===== config.mk =====
export PLATFORM = asap7
export DESIGN_NAME = jpeg_enc_arbiter
export DESIGN_NICKNAME = d
export VERILOG_FILES = /design/src/rtl/jpeg_enc_arbiter.sv
export SDC_FILE = /design/constraint.sdc
export NUM_CORES = 1
export LEC_CHECK = 0
export ABC_AREA = 1
export BUFFER_PORTS_ARGS = -buffer_cell BUFx2_ASAP7_75t_R
export CORE_UTILIZATION = 39
export CORNER = TC
export CTS_CLUSTER_DIAMETER = 20
export CTS_CLUSTER_SIZE = 30
export DETAILED_ROUTE_END_ITERATION = 10
export PLACE_DENSITY = 0.79
export SLEW_MARGIN = 20
export SYNTH_ARGS = -nofsm -noshare
export SYNTH_HDL_FRONTEND = slang
export SYNTH_SLANG_ARGS = --single-unit

===== constraint.sdc =====
# times in ps, capacitances in fF
create_clock -name clk -period 235 [get_ports clk]
set_clock_uncertainty 20 [all_clocks]
set_input_delay 11.75 -clock clk [delete_from_list [all_inputs] [get_ports clk]]
set_output_delay 11.75 -clock clk [all_outputs]
set_load 10 [all_outputs]

===== src/rtl/jpeg_enc_arbiter.sv =====
// jpeg_enc_arbiter: shares one JPEG encoder write port between NUM_REQ
// requesters at image granularity. A winner keeps the encoder across all of
// its 64-word blocks until the encoder signals end-of-stream for the image.
// Optional stall watchdog: define JPEG_ARB_TIMEOUT_EN to enable it.
module jpeg_enc_arbiter #(
  parameter int NUM_REQ        = 2,
  parameter int ID_W           = 3,
  parameter int TIMEOUT_CYCLES = 1024
) (
  input  logic                  clk,
  input  logic                  rst,
  input  logic [NUM_REQ-1:0]    req_i,
  input  logic [NUM_REQ*32-1:0] wdata_i,
  input  logic [NUM_REQ-1:0]    last_i,
  output logic [NUM_REQ-1:0]    gnt_o,
  output logic [NUM_REQ-1:0]    done_o,
  output logic                  enc_req_o,
  output logic [31:0]           enc_wdata_o,
  output logic                  enc_last_o,
  input  logic                  enc_gnt_i,
  input  logic                  enc_end_i,
  output logic                  busy_o,
  output logic [ID_W-1:0]       owner_o,
  output logic                  abort_o
);

  // Reject configurations the index/owner logic cannot represent.
  if (NUM_REQ < 2 || NUM_REQ > 8 || (1 << ID_W) < NUM_REQ || TIMEOUT_CYCLES < 2) begin : g_param_check
    $error("jpeg_enc_arbiter: illegal parameter combination");
  end

  typedef enum logic [1:0] {
    ST_IDLE  = 2'd0,
    ST_OWN   = 2'd1,
    ST_DRAIN = 2'd2
  } state_t;

  state_t          state_q, state_d;
  logic [ID_W-1:0] owner_q, owner_d;
  logic [ID_W-1:0] rr_ptr_q, rr_ptr_d;
  logic [5:0]      beat_cnt_q, beat_cnt_d;
  logic            blk_last_q, blk_last_d;

`ifdef JPEG_ARB_TIMEOUT_EN
  localparam logic [15:0] STALL_LIMIT = 16'(TIMEOUT_CYCLES - 1);
  logic [15:0] stall_q, stall_d;
`endif

  // Signals of the current owner, selected by owner index.
  logic               own_req;
  logic               own_last;
  logic [31:0]        own_wdata;
  logic [NUM_REQ-1:0] owner_oh;
  logic               beat_acc;
  logic [ID_W-1:0]    rr_next;

  // Round-robin pick.
  logic               pick_valid;
  logic [ID_W-1:0]    pick_idx;

  // Mux the owner's request, data and last flag; build owner one-hot.
  always_comb begin
    own_req   = 1'b0;
    own_last  = 1'b0;
    own_wdata = '0;
    owner_oh  = '0;
    for (int k = 0; k < NUM_REQ; k++) begin
      if (int'(owner_q) == k) begin
        own_req     = req_i[k];
        own_last    = last_i[k];
        own_wdata   = wdata_i[32*k +: 32];
        owner_oh[k] = 1'b1;
      end
    end
  end

  assign beat_acc = own_req & enc_gnt_i;

  // Pointer just past the owner, wrapping at NUM_REQ.
  assign rr_next = (int'(owner_q) == NUM_REQ - 1) ? '0 : owner_q + 1'b1;

  // First requester at or after rr_ptr (wrapping): smallest rotated offset wins.
  always_comb begin
    int best_off;
    int off;
    best_off   = NUM_REQ;
    off        = 0;
    pick_idx   = '0;
    pick_valid = |req_i;
    for (int k = 0; k < NUM_REQ; k++) begin
      if (req_i[k]) begin
        off = (k - int'(rr_ptr_q) + NUM_REQ) % NUM_REQ;
        if (off < best_off) begin
          best_off = off;
          pick_idx = ID_W'(k);
        end
      end
    end
  end

  // Next-state and output logic of the ownership FSM.
  always_comb begin
    state_d     = state_q;
    owner_d     = owner_q;
    rr_ptr_d    = rr_ptr_q;
    beat_cnt_d  = beat_cnt_q;
    blk_last_d  = blk_last_q;
    enc_req_o   = 1'b0;
    enc_wdata_o = '0;
    enc_last_o  = 1'b0;
    gnt_o       = '0;
    done_o      = '0;
    abort_o     = 1'b0;
    busy_o      = (state_q != ST_IDLE);
`ifdef JPEG_ARB_TIMEOUT_EN
    stall_d     = stall_q;
`endif

    case (state_q)
      ST_IDLE: begin
        // Arbitrate; the winner's first beat can be accepted next cycle.
        beat_cnt_d = '0;
`ifdef JPEG_ARB_TIMEOUT_EN
        stall_d = '0;
`endif
        if (pick_valid) begin
          owner_d = pick_idx;
          state_d = ST_OWN;
        end
      end

      ST_OWN: begin
        enc_req_o   = own_req;
        enc_wdata_o = own_wdata;
        enc_last_o  = own_last;
        gnt_o       = owner_oh & {NUM_REQ{enc_gnt_i}};
        if (beat_acc) begin
          beat_cnt_d = beat_cnt_q + 6'd1;
          // The last-of-image flag is latched from the first beat of a block.
          if (beat_cnt_q == 6'd0) begin
            blk_last_d = own_last;
          end
          if (beat_cnt_q == 6'd63 && blk_last_q) begin
            state_d = ST_DRAIN;
          end
`ifdef JPEG_ARB_TIMEOUT_EN
          stall_d = '0;
        end else if (stall_q == STALL_LIMIT) begin
          // Owner or encoder stalled too long: drop ownership without done.
          abort_o    = 1'b1;
          rr_ptr_d   = rr_next;
          beat_cnt_d = '0;
          stall_d    = '0;
          state_d    = ST_IDLE;
        end else begin
          stall_d = stall_q + 16'd1;
`endif
        end
      end

      ST_DRAIN: begin
        // Wait for the encoder to flush the bitstream of this image.
        if (enc_end_i) begin
          done_o   = owner_oh;
          rr_ptr_d = rr_next;
          state_d  = ST_IDLE;
        end
      end

      default: begin
        state_d = ST_IDLE;
      end
    endcase
  end

  // FSM state register.
  always_ff @(posedge clk or posedge rst) begin
    if (rst) begin
      state_q <= ST_IDLE;
    end else begin
      state_q <= state_d;
    end
  end

  // Owner, round-robin pointer and block bookkeeping registers.
  always_ff @(posedge clk or posedge rst) begin
    if (rst) begin
      owner_q    <= '0;
      rr_ptr_q   <= '0;
      beat_cnt_q <= '0;
      blk_last_q <= 1'b0;
    end else begin
      owner_q    <= owner_d;
      rr_ptr_q   <= rr_ptr_d;
      beat_cnt_q <= beat_cnt_d;
      blk_last_q <= blk_last_d;
    end
  end

`ifdef JPEG_ARB_TIMEOUT_EN
  // Stall watchdog counter.
  always_ff @(posedge clk or posedge rst) begin
    if (rst) begin
      stall_q <= '0;
    end else begin
      stall_q <= stall_d;
    end
  end
`endif

  assign owner_o = owner_q;

endmodule


Word-level counts from Yosys, hierarchy flattened

Cells that the tools add are included.

Bits in registers: 15
Bits of input ports: 72
Output and inout port bits: 43
Word-level logic and storage cells: 63

Add/subtract/negate cells: 6
Magnitude comparators: 2
Equal/unequal tests: 8
Muxes and demuxes: 26
Bitwise gates (word level): 4
Reduce and logical (&&, ||, !) cells: 12

Operator list:

| kind                                                                          | count |
|---|---|
| 32-bit two-way mux                                                            | 5 |
| 2-bit by 32-bit less-than comparator with 1-bit output                        | 1 |
| 2-bit two-way mux                                                             | 7 |
| 6-bit one-hot mux with 2 select lines                                         | 1 |
| 4-bit by 3-bit adder with 5-bit output (second input constant)                | 2 |
| 1-bit two-way mux                                                             | 10 |
| 2-bit inequality test (second input constant)                                 | 4 |
| 1-bit by 3-bit subtractor with 4-bit output (first input constant)            | 2 |
| 6-bit by 1-bit adder with 6-bit output (second input constant)                | 1 |
| 6-bit == test (second input constant)                                         | 1 |
| 6-bit zero test                                                               | 1 |
| 6-bit two-way mux                                                             | 1 |
| 2-bit one-hot mux with 3 select lines                                         | 1 |
| 2-bit AND reduction                                                           | 3 |
| 4-bit AND reduction                                                           | 1 |
| 2-bit nonzero test                                                            | 2 |
| 3-bit by 1-bit adder with 3-bit output (second input constant)                | 1 |
| 1-bit bitwise AND                                                             | 3 |
| 3-bit by 2-bit == test with 1-bit output (second input constant)              | 1 |
| 3-bit zero test                                                               | 1 |
| 2-bit by 3-bit less-than comparator with 1-bit output (second input constant) | 1 |
| 3-bit two-way mux                                                             | 1 |
| 3-bit AND reduction                                                           | 1 |
| 2-bit bitwise AND                                                             | 1 |
| other kinds (5)                                                               | 5 |

Logic depth before layout (Yosys ltp)

Gate-level depths: netlist of the first run.

Word-level depth: 9
Gate-level depth with buffers: 8
Depth with buffers taken out: 7

Least setup slack after synthesis of the first run

No wires, ideal clock.

Kind: register to register
From: register state_q[0]
To: register rr_ptr_q[0]
Library setup time: 26.3 ps
Arrival: 221.5 ps
Data required time: 188.7 ps
Setup slack: -32.8 ps
Cell stages (with the launch flop): 5
Buffers on the path: 0
Period minus slack after synthesis: 267.8 ps
Cells stage by stage: DFFASRHQNx1 > INVx1 > OR3x1 > NOR2x1 > AOI21x1

Word-level cells in the longest chain between the ends: 2

RTL lines:

| element                              | line | source |
|---|---|---|
| from (decl)                          | 38   | `state_t state_q, state_d;` |
| from (signal assigned)               | 181  | `state_q <= state_d;` |
| 2-bit == test                        | 119  | `case (state_q)` |
| 2-bit AND reduction (no source line) | --   |  |
| to (signal assigned)                 | 194  | `rr_ptr_q <= rr_ptr_d;` |
| to (decl)                            | 40   | `logic [ID_W-1:0] rr_ptr_q, rr_ptr_d;` |

Every way passes these cells.
A chain may end at the register's enable or synchronous reset.

Final worst setup path of the first run

From: register state_q[1]
To: output enc_wdata_o[22]

Word-level cells in the longest chain between the ends: 2

RTL lines:

| element                                  | line | source |
|---|---|---|
| 2-bit by 1-bit == test with 1-bit output | 119  |  |
| 32-bit two-way mux                       | 119  |  |
| to (decl)                                | 18   | `output logic [31:0] enc_wdata_o,` |

Every way passes these cells.

==> summary.md, run 1 <==
| Metric | Value |
|---|---|
| Layout area overhead | `92.0%` |
| RSZ-0062 raised after global routing | `yes` |
| Slew @ Worst Pin | `99.1 ps` |
| I/O pins | `between 100 and 150` |
| DP Wirelength | `between 500 and 600 microns` |
| CP Launch Point | `state_q[1]$_DFFE_PP0P_` |
| Mapped cell area | `approximately 20 sq um` |
| Largest net degree at the start of global routing | `18` |
| Cell variety after synth | `25` |
| Clk slew on worst S/H paths | `24 ps` |
| Synth Area per Inst | `between 0.1 and 0.15 sq um` |
| Crit path cell chain | `INVx2, NOR2x2, BUFx6f, OA21x2, OA21x2, BUFx6f` |
| Routed Antenna Nets | `0` |
| Post-route DRC violation count | `0` |
| Setup violators final | `50` |
| Mapped Cells | `184` |
| Failing checks | `negative setup slack` |
| Diode count | `0` |
| FILL cells | `roughly 200` |
| CTS Buffer Depth | `2` |
| Post-synthesis sequential area ratio | `20.4%` |
| Fmax | `around 3600 MHz` |
| CTS tree | `done` |
| Grt ovf | `0` |
| Critical Path Start Type | `flip-flop` |
| Flop2flop setup slack | `-36 ps` |
| Num CTS Buffers | `3` |
| Total GRT Usage | `between 10% and 20%` |
| Routed wire length | `761 microns` |
| Clock sinks | `11` |
| Placed cells | `between 300 and 400` |
| Core box area | `about 50 sq um` |
| Synth area leader | `OA21x2` |
| Max Slew Vio Count | `0` |
| Vias in the first global route | `between 2000 and 2500` |
| Final Cycle Share | `118%` |
| Fin. Hold Viols | `0` |
| WP data arrival | `roughly 250 ps` |
| Hold Path Class | `in2async` |
| FF-to-FF Start | `owner_o[0]$_DFFE_PP0P_` |
| Leak | `between 40 and 50 nW` |
| Clock latency on the worst-skew pair | `42 ps` |
| Initial core utilization | `40.5%` |
| Worst vdd ir | `~9.1 mV` |
| Status | `finished, violations left` |
| Final worst slack | `-42.9 ps` |
| Worst Setup Path Type | `reg2out` |
| Die footprint | `~85 sq um` |
| Max Cap Viol | `0` |
| Crit path to | `enc_wdata_o[22]` |
| Yosys reg bits | `11` |
| H-tree lvl count | `1` |
| Slowest-stage cell, CP | `DFFASRHQNx1` |
| RR Endpoint | `beat_cnt_q[3]$_DFFE_PP0P_` |
| Synth area leaders | `OA21x2 (32%), DFFASRHQNx1 (20%), NOR2x1 (5.6%)` |
| Finished Layout Cells | `roughly 400` |
| Avg WL per Cell | `roughly 1.9 microns` |
| Initial drt markers | `18` |
| Root buf cell | `BUFx2` |
| Final RePlAce weighted congestion | `between 0.5 and 0.6` |
| Die Wd | `9.24 microns` |
| Die height | `approximately 9.2 microns` |
| Pwr dens | `around 37000 nW/um^2` |
| Worst R2R Path Depth | `9` |
| Worst slew margin | `around 69%` |
| Setup slack at placement | `-18.0 ps` |
| Syn. warnings | `1` |
| Layout cell share with drive strength beyond 1 | `74.6%` |
| Final min period | `~280 ps` |
| Routed vias | `2458` |
| Share of the synthesized area in the top cell type | `32.5%` |
| DRT Pass-1 Iters | `3` |
| Row Count | `26` |
| Port Buffers | `between 100 and 150` |
| Via/cell ratio | `just over 6` |
| Data required time at the worst endpoint | `a little over 200 ps` |
| First-pass GRT wire length | `around 1100 microns` |
| Nets@finish | `~420` |
| Critical path endpoint category | `output port` |
| Worst path max stage delay | `just under 70 ps` |
| Crit Path Max Fanout | `15` |
-- critical path, delay by kind of cell, from the launching register on --
kind	cells	cell delay, ps
and+or+nand+nor	1	19
DFF	1	67
AOI/OAI and AO/OA	2	48
buffers and inverters	3	66
-- state kept, by name, summed over array words and instances (netlist names) --
register / cells
rr_ptr_q: 1
blk_last_q: 1
state_q: 2
beat_cnt_q: 6
owner_o: 1
-- cells by family (layout without fill, tap and decap cells) --
family	after synthesis	in the layout	share of synthesized area, %
AND/OR/NAND/NOR	46	46	22.0
AO/OA/AOI/OAI	91	91	46.9
flip-flops	11	11	20.4
other	2	14	0.428
buffers and inverters	34	189	10.3
-- how the worst min path moves through the flow --
stage          start                        end  slack [ps]
6_report         rst    rr_ptr_q[0]$_DFFE_PP0P_           1
5_1_grt          rst    rr_ptr_q[0]$_DFFE_PP0P_           2
4_1_cts          rst    rr_ptr_q[0]$_DFFE_PP0P_           2
3_5_place_dp     rst    rr_ptr_q[0]$_DFFE_PP0P_          18
3_3_place_gp     rst    rr_ptr_q[0]$_DFFE_PP0P_          17
2_1_floorplan    rst  beat_cnt_q[0]$_DFFE_PP0P_          -7
-- cells in the mapped netlist, drive strengths merged --
master / n
AND2: 6
OR4: 1
TIEHI: 1
OAI22: 2
OA21: 65
AO21: 6
NOR3: 2
NOR2: 14
INV: 19
AOI21: 8
DFFASRHQN: 11
BUF: 15
AO22: 1
OR3: 1
OAI21: 9
TIELO: 1
NAND3: 2
NAND2: 14
AND3: 6
-- metrics by stage --
stage	power [W]	area, sq um	hold WS (ps)	TNS [ps]	util [%]
floorplan	0.000905	21.2	-6.65	-305	-
global placement	0.00112	32.2	16.8	-160	63.9
detailed placement	0.00113	32.2	17.8	-293	63.9
CTS	0.00142	38.2	2.09	-1368	75.8
global route	0.00150	39.2	2.45	-2013	77.8
finish	0.00147	39.2	1.13	-1741	77.8
-- repair_timing --
item,4_1_cts,5_1_grt
hold endpoints to repair,13,0
gates cloned,2,0
pin swaps,6,16
gates resized for setup,142,10
hold buffers,9,0
setup buffers,10,9
setup endpoints to repair,48,50
-- cell usage in the layout (no fill, tap or decap), types with 3 or more instances in the layout --
master,instances
DFFASRHQNx1,11
NAND2x1,7
TIEHIx1,11
BUFx6f,52
INVx1,12
AOI21x1,8
NAND2x2,7
OAI21x1,9
NOR2x2,3
INVx2,4
BUFx4f,3
BUFx2,84
AND2x2,4
AO21x1,6
BUFx3,27
AND3x1,4
OA21x2,65
TIELOx1,3
NOR2x1,11
-- layout make-up --
cell class | instances | area (sq um) | area share (%)
Timing Repair Buffer | 166 | 17.0 | 43.2
Multi-Input combinational cell | 137 | 14.7 | 37.3
Sequential cell | 11 | 4.17 | 10.6
Tap cell | 52 | 1.52 | 3.86
Inverter | 19 | 1.05 | 2.67
Tie cell | 14 | 0.612 | 1.56
Clock buffer | 4 | 0.292 | 0.743
-- power breakdown --
| group | leakage, nW | switching, W | internal, W |
|---|---|---|---|
| clock network | 0.273 | 0.0000202 | 0.0000173 |
| logic | 39.2 | 0.000720 | 0.000630 |
| registers | 1.74 | 0.0000132 | 0.0000680 |
| total | 41.2 | 0.000753 | 0.000716 |
-- layer usage --
| metal | track usage, % | wire length (microns) | vias to the layer above |
|---|---|---|---|
| M1 | - | - | 942 |
| M2 | 24.0 | 275 | 1258 |
| M3 | 19.4 | 341 | 216 |
| M4 | 4.09 | 111 | 42 |
| M5 | 3.33 | 32 | 0 |
| M6 | 0 | 0 | 0 |
| M7 | 0 | 0 | - |
Power figures use the tool's default switching activity.
==> run 2: changes to the inputs <==
--- a/config.mk
+++ b/config.mk
@@ -7,6 +7,7 @@
 export LEC_CHECK = 0
 export ABC_AREA = 1
 export BUFFER_PORTS_ARGS = -buffer_cell BUFx2_ASAP7_75t_R
+export CORE_ASPECT_RATIO = 0.9
 export CORE_UTILIZATION = 39
 export CORNER = TC
 export CTS_CLUSTER_DIAMETER = 20
==> run 2 against run 1 <==
Effect of this change: count of clock-buffer cells in the layout did not move; the flow still finishes with violations (negative setup slack); non-clock buffer count is 11 lower; fmax increased by 0.92%; final area shrank 3.6%; first-iteration DRC count is the same.
==> summary.md, run 2 (synthesis results as in run 1) <==
| Metric | Value |
|---|---|
| Internal power | `0.000690 W (-3.6%)` |
| Largest net degree at the start of global routing | `19 (+1)` |
| CTS Buffer Depth | `2 (unchanged)` |
| Status | `finished, violations left` |
| Clk slew on worst S/H paths | `23 ps (about the same)` |
| Slew @ Worst Pin | `98.0 ps (-1.08 ps)` |
| Crit Path Max Fanout | `3 (-12)` |
| Initial drt markers | `18 (unchanged)` |
| Initial core utilization | `40.1% (-0.49 points)` |
| Via/cell ratio | `5.98 (-2.0%)` |
| Layout area overhead | `85.1%` |
| Final min period | `275 ps (-2.54 ps)` |
| Vias in the first global route | `2355 (+4.2%)` |
| WP data arrival | `244 ps (-3 ps)` |
| Routed vias | `2331 (-5.2%)` |
| Setup violators final | `48 (-4.0%)` |
| DRT Pass-1 Iters | `2 (-1)` |
| Most flop-heavy register | `beat_cnt_q` |
| Max Cap Viol | `0 (unchanged)` |
| Data required time at the worst endpoint | `203 ps (about the same)` |
| Failing checks | `negative setup slack` |
| RSZ-0062 raised after global routing | `yes` |
| Port Buffers | `111 (unchanged)` |
| Final worst slack | `-40.3 ps (+2.54 ps)` |
| Leading registers by flop count | `beat_cnt_q (6), state_q (2)` |
| Commonest cells after routing, fill and taps aside | `BUFx2 (82), OA21x2 (65), BUFx6f (48)` |
| Psw | `0.000735 W (-2.5%)` |
| Critical path endpoint category | `output port` |
| Combinational power share | `91.6% (-0.3 points)` |
| Root buf cell | `BUFx2` |
| FILL cells | `264 (+29%)` |
| Die height | `8.87 microns (-4.0%)` |
| Fin. Hold Viols | `0 (unchanged)` |
| Clock latency on the worst-skew pair | `41 ps (about the same)` |
| Placed cells | `364 (-1.6%)` |
| Leak | `39.1 nW (-5.0%)` |
| Final RePlAce weighted congestion | `0.537 (-5.7%)` |
| Critical Path Most Common Cell | `BUFx6f` |
| Sw Share | `51.6% (+0.30 points)` |
| Finished Layout Cells | `390 (-3.2%)` |
| CTS tree | `done` |
| Routed Antenna Nets | `0 (unchanged)` |
| Crit path cell chain | `BUFx6f, BUFx6f, BUFx6f, NAND2x1, OA21x2, NOR2x2, BUFx6f` |
| Num CTS Buffers | `3 (unchanged)` |
| Fmax | `3630 MHz (+0.92%)` |
| Commonest non-fill, non-tap cell in the layout | `BUFx2` |
| Core box area | `51.0 sq um (+1.2%)` |
| Post-route DRC violation count | `0 (unchanged)` |
| Diode count | `0 (unchanged)` |
| Pwr dens | `37600 nW/um^2 (+0.59%)` |
| Final Cycle Share | `117% (-1.1 points)` |
| Nets@finish | `413 (-2.6%)` |
| Row Count | `25 (-3.8%)` |
| Finished Core Util | `74.1% (-3.7 points)` |
| Clock sinks | `11 (unchanged)` |
| Max reg flops | `6 (unchanged)` |
| Critical Path Start Type | `flip-flop` |
| Max Slew Vio Count | `0 (unchanged)` |
| Crit path buf inv count | `4 (+1)` |
| Die footprint | `85.4 sq um (about the same)` |
| I/O pins | `115 (unchanged)` |
| Routed wire length | `679 microns (-11%)` |
| Total GRT Usage | `9.82% (-0.61 points)` |
| DP Wirelength | `484 microns (-9.6%)` |
| Worst Setup Path Type | `reg2out` |
| Worst vdd ir | `8.57 mV (-5.9%)` |
| Hold Path Class | `in2reg` |
| Worst slew margin | `69.4% (+0.34 points)` |
| H-tree lvl count | `1 (unchanged)` |
| Clock share of power | `2.6% (about the same)` |
| Avg WL per Cell | `1.74 microns (-7.8%)` |
| Layout cell share with drive strength beyond 1 | `72.6% (-2.0 points)` |
| Slowest-stage cell, CP | `DFFASRHQNx1` |
| Worst path max stage delay | `67 ps (about the same)` |
| First-pass GRT wire length | `1070 microns (-6.6%)` |
| Die Wd | `9.63 microns (+4.2%)` |
| Grt ovf | `0 (unchanged)` |
| Sequential power share | `5.8% (+0.3 points)` |
| CP delay by family, top | `buffers and inverters` |
run 2: metal layers:
metal	GRT usage (%)	wire length (microns)	up-vias
M2	20.4	229	1195
M5	3.95	43	0
M7	0	0	-
M1	-	-	920
M6	0	0	0
M4	4.43	92	54
M3	19.2	314	162
run 2: tightest hold or removal path: cells and delay by family:
| family | cells | cell delay (ps) |
|---|---|---|
| AO/OA/AOI/OAI | 2 | 20 |
| buffers and inverters | 2 | 36 |
| AND/OR/NAND/NOR | 1 | 9 |
run 2: metrics by stage:
step / total power, W / hold WS (ps) / area, sq um / setup slack (ps) / setup TNS [ps]
6_report: 0.00142 / 1.18 / 37.8 / -40.3 / -1425
2_1_floorplan: 0.000905 / -6.65 / 21.2 / -23.3 / -305
5_1_grt: 0.00146 / 0.372 / 37.8 / -45.6 / -1783
4_1_cts: 0.00138 / 0.128 / 37.1 / -40.0 / -1377
3_3_place_gp: 0.00111 / 17.7 / 31.7 / -20.8 / -714
3_5_place_dp: 0.00111 / 18.5 / 31.7 / -25.6 / -813
run 2: worst paths after layout:
kind | from | to | slack [ps] | depth (start not counted)
worst max register to register | state_q[0]$_DFFE_PP0P_ | blk_last_q$_DFFE_PP0P_ | -35 | 8
worst min-delay path | enc_end_i | state_q[1]$_DFFE_PP0P_ | 1 | 5
worst min register to register | rr_ptr_q[0]$_DFFE_PP0P_ | rr_ptr_q[0]$_DFFE_PP0P_ | 38 | 1
worst max-delay path | owner_o[0]$_DFFE_PP0P_ | enc_last_o | -40 | 7
max in group asynchronous | rst | beat_cnt_q[5]$_DFFE_PP0P_ | 168 | 4
min in group asynchronous | rst | beat_cnt_q[3]$_DFFE_PP0P_ | 2 | 4
run 2: final cells by class:
class                           instances  area [sq um]  area share, %
Sequential cell                        11          4.17           11.0
Timing Repair Buffer                  155          15.9           42.0
Clock buffer                            4         0.292          0.771
Tie cell                               14         0.612           1.62
Multi-Input combinational cell        137          14.4           38.1
Inverter                               19          1.01           2.66
Tap cell                               50          1.46           3.85
run 2: repair_timing:
| action | in CTS | in global routing |
|---|---|---|
| pin swaps | 10 | 7 |
| setup buffers | 11 | 3 |
| resized for setup | 131 | 18 |
| hold buffers | 7 | 0 |
| gates cloned | 3 | 0 |
| endpoints found under the setup margin | 49 | 49 |
| hold endpoints to repair | 13 | 0 |
run 2: power groups by stage:
stage	combinational, W	sequential, W	clock (W)
floorplan	0.000816	0.0000886	0
global placement	0.00102	0.0000847	0
detailed placement	0.00103	0.0000848	0
CTS	0.00126	0.0000818	0.0000378
global route	0.00134	0.0000829	0.0000396
finish	0.00130	0.0000820	0.0000375
